<file path="src/rtl/regfile_pkg.sv">
// rtl/regfile_pkg.sv - shared constants and types for the MIPS register file
// Optional build macro used by this slice: REGFILE_WRITE_BYPASS_EN
package regfile_pkg;

    localparam int DEFAULT_DATA_WIDTH = 32;
    localparam int DEFAULT_ADDR_WIDTH = 5;
    localparam int NUM_REGS           = 2 ** DEFAULT_ADDR_WIDTH;
    localparam int unsigned ZERO_REG  = 0;

    typedef logic [DEFAULT_ADDR_WIDTH-1:0] reg_addr_t;
    typedef logic [DEFAULT_DATA_WIDTH-1:0] reg_data_t;

endpackage

</file>
<file path="src/rtl/regfile_read_port.sv">
// rtl/regfile_read_port.sv - combinational read mux with zero-register masking
// Ports: readReg (index), regs (storage array), writeActive/writeReg/writeData
// (current-cycle write, used only for forwarding), readData (result).
// Macro: REGFILE_WRITE_BYPASS_EN enables write-first forwarding.
module regfile_read_port
    import regfile_pkg::*;
#(
    parameter int DATA_WIDTH = DEFAULT_DATA_WIDTH,
    parameter int ADDR_WIDTH = DEFAULT_ADDR_WIDTH
) (
    input  logic [ADDR_WIDTH-1:0] readReg,
    input  logic [DATA_WIDTH-1:0] regs [2**ADDR_WIDTH],
    input  logic                  writeActive,
    input  logic [ADDR_WIDTH-1:0] writeReg,
    input  logic [DATA_WIDTH-1:0] writeData,
    output logic [DATA_WIDTH-1:0] readData
);

`ifndef REGFILE_WRITE_BYPASS_EN
    // Write-port signals only matter when forwarding is built in.
    logic unusedWriteSignals;
    assign unusedWriteSignals = ^{writeActive, writeReg, writeData};
`endif

    always_comb begin
        readData = regs[readReg];
`ifdef REGFILE_WRITE_BYPASS_EN
        // writeActive already excludes reset and index 0.
        if (writeActive && (writeReg == readReg)) begin
            readData = writeData;
        end
`endif
        // Index 0 is masked here rather than relying on stored contents.
        if (readReg == ADDR_WIDTH'(ZERO_REG)) begin
            readData = '0;
        end
    end

endmodule

</file>
<file path="src/rtl/register_file.sv">
// rtl/register_file.sv - 32x32 MIPS register file, two async reads, one sync write
// Ports: clk, reset (sync, active-high), RegWrite, WriteReg, WriteData (write port);
// ReadReg1/ReadData1 and ReadReg2/ReadData2 (combinational read ports).
// Macro: REGFILE_WRITE_BYPASS_EN enables same-cycle write forwarding to reads.
module register_file
    import regfile_pkg::*;
#(
    parameter int DATA_WIDTH = DEFAULT_DATA_WIDTH,
    parameter int ADDR_WIDTH = DEFAULT_ADDR_WIDTH
) (
    input  logic                  clk,
    input  logic                  reset,
    input  logic                  RegWrite,
    input  logic [ADDR_WIDTH-1:0] ReadReg1,
    input  logic [ADDR_WIDTH-1:0] ReadReg2,
    input  logic [ADDR_WIDTH-1:0] WriteReg,
    input  logic [DATA_WIDTH-1:0] WriteData,
    output logic [DATA_WIDTH-1:0] ReadData1,
    output logic [DATA_WIDTH-1:0] ReadData2
);

    localparam int NUM_ENTRIES = 2 ** ADDR_WIDTH;

    logic [DATA_WIDTH-1:0] regs [NUM_ENTRIES];
    logic                  writeActive;

    // Reset wins over a simultaneous write; index 0 is never written.
    assign writeActive = RegWrite && !reset && (WriteReg != ADDR_WIDTH'(ZERO_REG));

    always_ff @(posedge clk) begin
        if (reset) begin
            for (int i = 0; i < NUM_ENTRIES; i++) begin
                regs[i] <= '0;
            end
        end else if (writeActive) begin
            regs[WriteReg] <= WriteData;
        end
    end

    regfile_read_port #(
        .DATA_WIDTH (DATA_WIDTH),
        .ADDR_WIDTH (ADDR_WIDTH)
    ) readPort1 (
        .readReg     (ReadReg1),
        .regs        (regs),
        .writeActive (writeActive),
        .writeReg    (WriteReg),
        .writeData   (WriteData),
        .readData    (ReadData1)
    );

    regfile_read_port #(
        .DATA_WIDTH (DATA_WIDTH),
        .ADDR_WIDTH (ADDR_WIDTH)
    ) readPort2 (
        .readReg     (ReadReg2),
        .regs        (regs),
        .writeActive (writeActive),
        .writeReg    (WriteReg),
        .writeData   (WriteData),
        .readData    (ReadData2)
    );

endmodule

</file>
<file path="config.mk">
export PLATFORM = ihp-sg13g2
export DESIGN_NAME = register_file
export DESIGN_NICKNAME = d
export VERILOG_FILES = /design/src/rtl/regfile_pkg.sv /design/src/rtl/regfile_read_port.sv /design/src/rtl/register_file.sv
export SDC_FILE = /design/constraint.sdc
export NUM_CORES = 2
export LEC_CHECK = 0
export ABC_CLOCK_PERIOD_IN_PS = 3440
export CORE_UTILIZATION = 45
export DETAILED_ROUTE_END_ITERATION = 12
export DONT_BUFFER_PORTS = 1
export GPL_TIMING_DRIVEN = 0
export HOLD_SLACK_MARGIN = 0.1
export PLACE_DENSITY = 0.61
export RECOVER_POWER = 100
export SYNTH_ARGS = -nofsm -noshare
export SYNTH_HDL_FRONTEND = slang
export SYNTH_SLANG_ARGS = --single-unit
</file>
<file path="constraint.sdc">
create_clock -name clk -period 3.44 [get_ports clk]
set_input_delay 0.86 -clock clk [delete_from_list [all_inputs] [get_ports clk]]
set_output_delay 0.86 -clock clk [all_outputs]
set_load 0.005 [all_outputs]
</file>
* Word-level counts from Yosys, hierarchy flattened
Index checks and enable logic that the tools add are counted.
** Word-level totals
- Register bits after elaboration :: 1024
- Input bits :: 50
- Word-level logic and storage cells :: 57
- Output and inout bits :: 64
** Cells by class
- Magnitude comparators :: 4
- Multiplexer cells :: 11
- Bitwise gates (word level) :: 3
- Reduce and logical (&&, ||, !) cells :: 7
** Operators by type and width (number)
- bitwise mux 1024 bit :: 1
- binary-select mux 32 bit (select 5 bit) :: 2
- two-way mux 32 bit :: 7
- demux 32 bit (select 5 bit) :: 1
- greater-or-equal comparator 6 bit, second input constant :: 3
- inverter 5 -> 6 bit :: 3
- logical NOT 5 bit :: 2
- less-than comparator 6 x 1 -> 1 bit, second input constant :: 1
- nonzero test 5 bit :: 1
- logical AND 1 bit :: 3
- logical NOT 1 bit :: 1

* Depth between registers and ports, before layout
- Word-level depth :: 6
- Depth in mapped cells :: 10

* By module
A second synthesis with hierarchy kept.
** Unflattened totals
- Cells, all modules :: 4703
- Area total of the unflattened synthesis :: 113295.7 um^2
** Modules (own cells, without submodules)
- register_file :: times used 1, cells an instance 3439, sequential area each 48596.9 um^2, area an instance 82772.9 um^2
- regfile_read_port :: times used 2, cells an instance 632, sequential area each 0.0 um^2, area an instance 15261.4 um^2

* Worst setup path before layout
Ideal clock, no wire load.
- Path kind :: input to output
- Start :: in ReadReg1[1]
- End :: out ReadData1[4]
- Stages on the path :: 6
- Data required time :: 2.580 ns
- Path buffers :: 3
- Data arrival time :: 1.821 ns
- Path slack :: 0.759 ns
- Cell sequence :: buf_2 > buf_4 > buf_2 > mux4_1 > mux2_1 > mux4_1
** On the way
- Cells in the longest elaborated chain, start to end :: 5
- Elaborated cells between the ends (all ways) :: 6
** Ends and longest elaborated chain
- start: declaration :: RTL line register_file.sv:14 : input logic [ADDR_WIDTH-1:0] ReadReg1,
- inverter 5 -> 6 bit (not written as such) :: RTL line regfile_read_port.sv:26 : readData = regs[readReg];
- binary-select mux 32 bit (select 5 bit) :: RTL line regfile_read_port.sv:26
- two-way mux 32 bit (not written as such) (2 in series) :: RTL line regfile_read_port.sv:26
- two-way mux 32 bit (*) :: RTL line regfile_read_port.sv:34 : if (readReg == ADDR_WIDTH'(ZERO_REG)) begin
- end: declaration :: RTL line register_file.sv:18 : output logic [DATA_WIDTH-1:0] ReadData1,
Mark *: on every way between the ends. The rest lies on a longest branch, timed or not. The select of a mux whose other input is x is not followed.

* Worst setup path in the final report
- Start :: in ReadReg2[3]
- End :: out ReadData2[12]
** On the way
- Cells in the longest elaborated chain, start to end :: 5
- Elaborated cells between the ends (all ways) :: 6
** Ends and longest elaborated chain
- start: declaration :: RTL line register_file.sv:15 : input logic [ADDR_WIDTH-1:0] ReadReg2,
- inverter 5 -> 6 bit (not written as such) :: RTL line regfile_read_port.sv:26
- binary-select mux 32 bit (select 5 bit) :: RTL line regfile_read_port.sv:26
- two-way mux 32 bit (not written as such) (2 in series) :: RTL line regfile_read_port.sv:26
- two-way mux 32 bit (*) :: RTL line regfile_read_port.sv:34
- end: declaration :: RTL line register_file.sv:19 : output logic [DATA_WIDTH-1:0] ReadData2
Marked as above.

==> flow_summary.toml <==
[run_status]
status = "finished with violations"
violations = "fanout limit, setup timing"

[synthesis]
syn_area_per_cell_um2 = 18.0
synth.distinct_cells = 29
ys_ff_latch = 992
synth_top_area_share = 0.458
postSynthCellCount = 5907
ys_top_cells_by_area = "dfrbpq_1 (46%), mux4_1 (17%), nand2_1 (14%), a21oi_1 (8.2%), mux2_1 (3.5%)"
yosysWarnings = 1
yosys.area.top_type = "dfrbpq_1"
synth.most_common_cell = "nand2_1"
ys.flop_type = "dfrbpq_1"
synthTopCellsByCount = "nand2_1 (2101), dfrbpq_1 (992), a21oi_1 (963)"
synth_area_um2 = 106000
synth-seq-area-share = 0.458

[timing]
tns_ns = -0.00428
setup_ws_ns = -0.00428
drv_fanout = 1
hold_viol = 0
finClkSkew_ns = 0
fmax_mhz = 290
slew_viol_final = 0
setup_viol = 1
tightest_slew_ns = 0.988
min_period_over_period = 1.00
rsz0062_at_grt = "true"
relSlewSlack = 0.606
period_minus_slack_ns = 3.44

[detailed_routing]
detail-route-antenna-nets = 0
drt_iter0_drc = 6361
drt_wl_total_mm = 379
viasPerCell = 7.04
firstDrtPassIters = 5
vias = 53815
avgRoutedWirePerCell_um = 49.6
drc = 0

[flow_run]
cap_violations = 0

[die]
die_h_um = 521
num_io_pins = 114
core_um2 = 235000
taps = 0
dieWidth_um = 521
rows = 128
die-area_um2 = 271000
initial_utilization = 0.452

[layout]
utilization = 0.536
largest_reg_flops = 992
top_register = "regs"
synthToLayoutAreaGrowth_pct = 18.5
top_regs = "regs: 992 flops"
nFillCells = 12889
nets = 7681
fin_cells = 7639
drive_above_1_share = 0.0870

[pwr]
leakagePower_nw = 7450
power.density_nw_per_um2 = 233
vdd_ir_drop_max_mv = 15.7

[clock_network]
cts_hold_buf = 0
root_buffer = "buf_16"
cts_tree = "built"
clock_sinks = 992
clockBufferDepth = 4
htree_num_levels = 5
clock_latency_ns = 0.42
path_clk_slew_ns = 0.02
cts_made_buffers = 173

[placed_design]
io_buffers = 0
gp_congestion = 0.561
dp.final_hpwl_mm = 320
post-place-ws_ns = -1.72
dp_cells = 7454

[worst_setup_path]
arrival_ns = 2.58
crit_path_end_kind = "output pin"
worstPathMaxFanout = 8
worstSetupStartpointType = "primary input"
worstSetupPathType = "in -> out"
worstPathRequired_ns = 2.58

[grt]
use_metal3 = 0.268
track_usage = 0.175
antenna_found_initial = 12
grt_busiest_layer = "Metal2"
grt_pass1_wl_mm = 500
overflow = 0
grt_pass1_vias = 49743
grtUsagemetal4 = 0.0431
grt_max_degree = 17
grt_use_metal2 = 0.405

[worst_hold_path]
hp-class = "reg -> reg"
==> worst max-delay path: stages <==
cell,delay (ns)
buf_1,0.14
buf_2,0.14
buf_1,0.19
buf_1,0.16
buf_1,0.30
nor2_1,0.13
a221oi_1,0.38
a221oi_1,0.26
==> worst paths after layout <==
path / from / endpoint / slack, ns / depth (start not counted)
setup / recovery: ReadReg2[3] / ReadData2[12] / -0.004 / 8
hold / removal: regs[130]$_SDFFE_PP0P_ / regs[130]$_SDFFE_PP0P_ / 0.31 / 2
setup reg to reg: regs[759]$_SDFFE_PP0P_ / regs[759]$_SDFFE_PP0P_ / 2.88 / 2
hold reg to reg: regs[130]$_SDFFE_PP0P_ / regs[130]$_SDFFE_PP0P_ / 0.31 / 2
==> logic make-up (layout without fill, tap and decap cells) <==
| logic type | Yosys count | count (layout) | synth area share |
|---|---|---|---|
| buffers and inverters | 723 | 1458 | 0.0681 |
| AO/OA/AOI/OAI | 1235 | 1235 | 0.111 |
| multiplexers | 673 | 673 | 0.203 |
| other | 1 | 998 | 0.0000684 |
| flip-flops | 992 | 992 | 0.458 |
| AND/OR/NAND/NOR | 2283 | 2283 | 0.160 |
==> through the flow <==
step                      hold WS (ns)  power, mW  area (um2)
after floorplan                  0.285       17.1      113000
after global placement           0.295       17.7      113000
after detailed placement         0.300       17.9      117000
after CTS                        0.307       29.2      126000
after global routing             0.324       29.8      126000
final                            0.308       29.4      126000
==> layout make-up <==
| cell class | instances | area [um2] | area share |
|---|---|---|---|
| multi-input cells | 4191 | 50200 | 0.399 |
| flip-flops and latches | 992 | 48600 | 0.386 |
| clock buffers | 177 | 8030 | 0.0638 |
| tie cells | 992 | 7200 | 0.0573 |
| plain buffers | 716 | 6660 | 0.0529 |
| repair buffers | 558 | 5010 | 0.0398 |
| inverters | 7 | 38.1 | 0.000303 |
| diodes | 6 | 32.7 | 0.000260 |
==> timing repair <==
| action | 4_1_cts | 5_1_grt |
|---|---|---|
| setup buffers | 1 | 1 |
| gates resized for setup | 244 | 72 |
| pin swaps | 21 | 19 |
| endpoints found under the setup margin | 64 | 59 |
==> cell usage in the layout, fill, tap and decap left out, types with 149 or more instances in the layout <==
| cell | count |
|---|---|
| nand2_1 | 2117 |
| dfrbpq_1 | 992 |
| tiehi | 992 |
| a21oi_1 | 962 |
| buf_1 | 858 |
| mux4_1 | 467 |
| buf_2 | 208 |
| mux2_1 | 205 |
| buf_16 | 178 |
| a22oi_1 | 149 |
==> layer usage <==
layer   wire [um]  part of all wire
Metal4      51400              0.14
Metal3     161000              0.43
Metal2     165000              0.44
Metal5       1320            0.0035
==> power breakdown <==
group          internal (mW)  total (mW)  switching [mW]
combinational          0.893        2.20            1.31
clock                   7.49        11.4            3.94
sequential              15.7        15.7          0.0255
(Power assumes the default switching activity.)
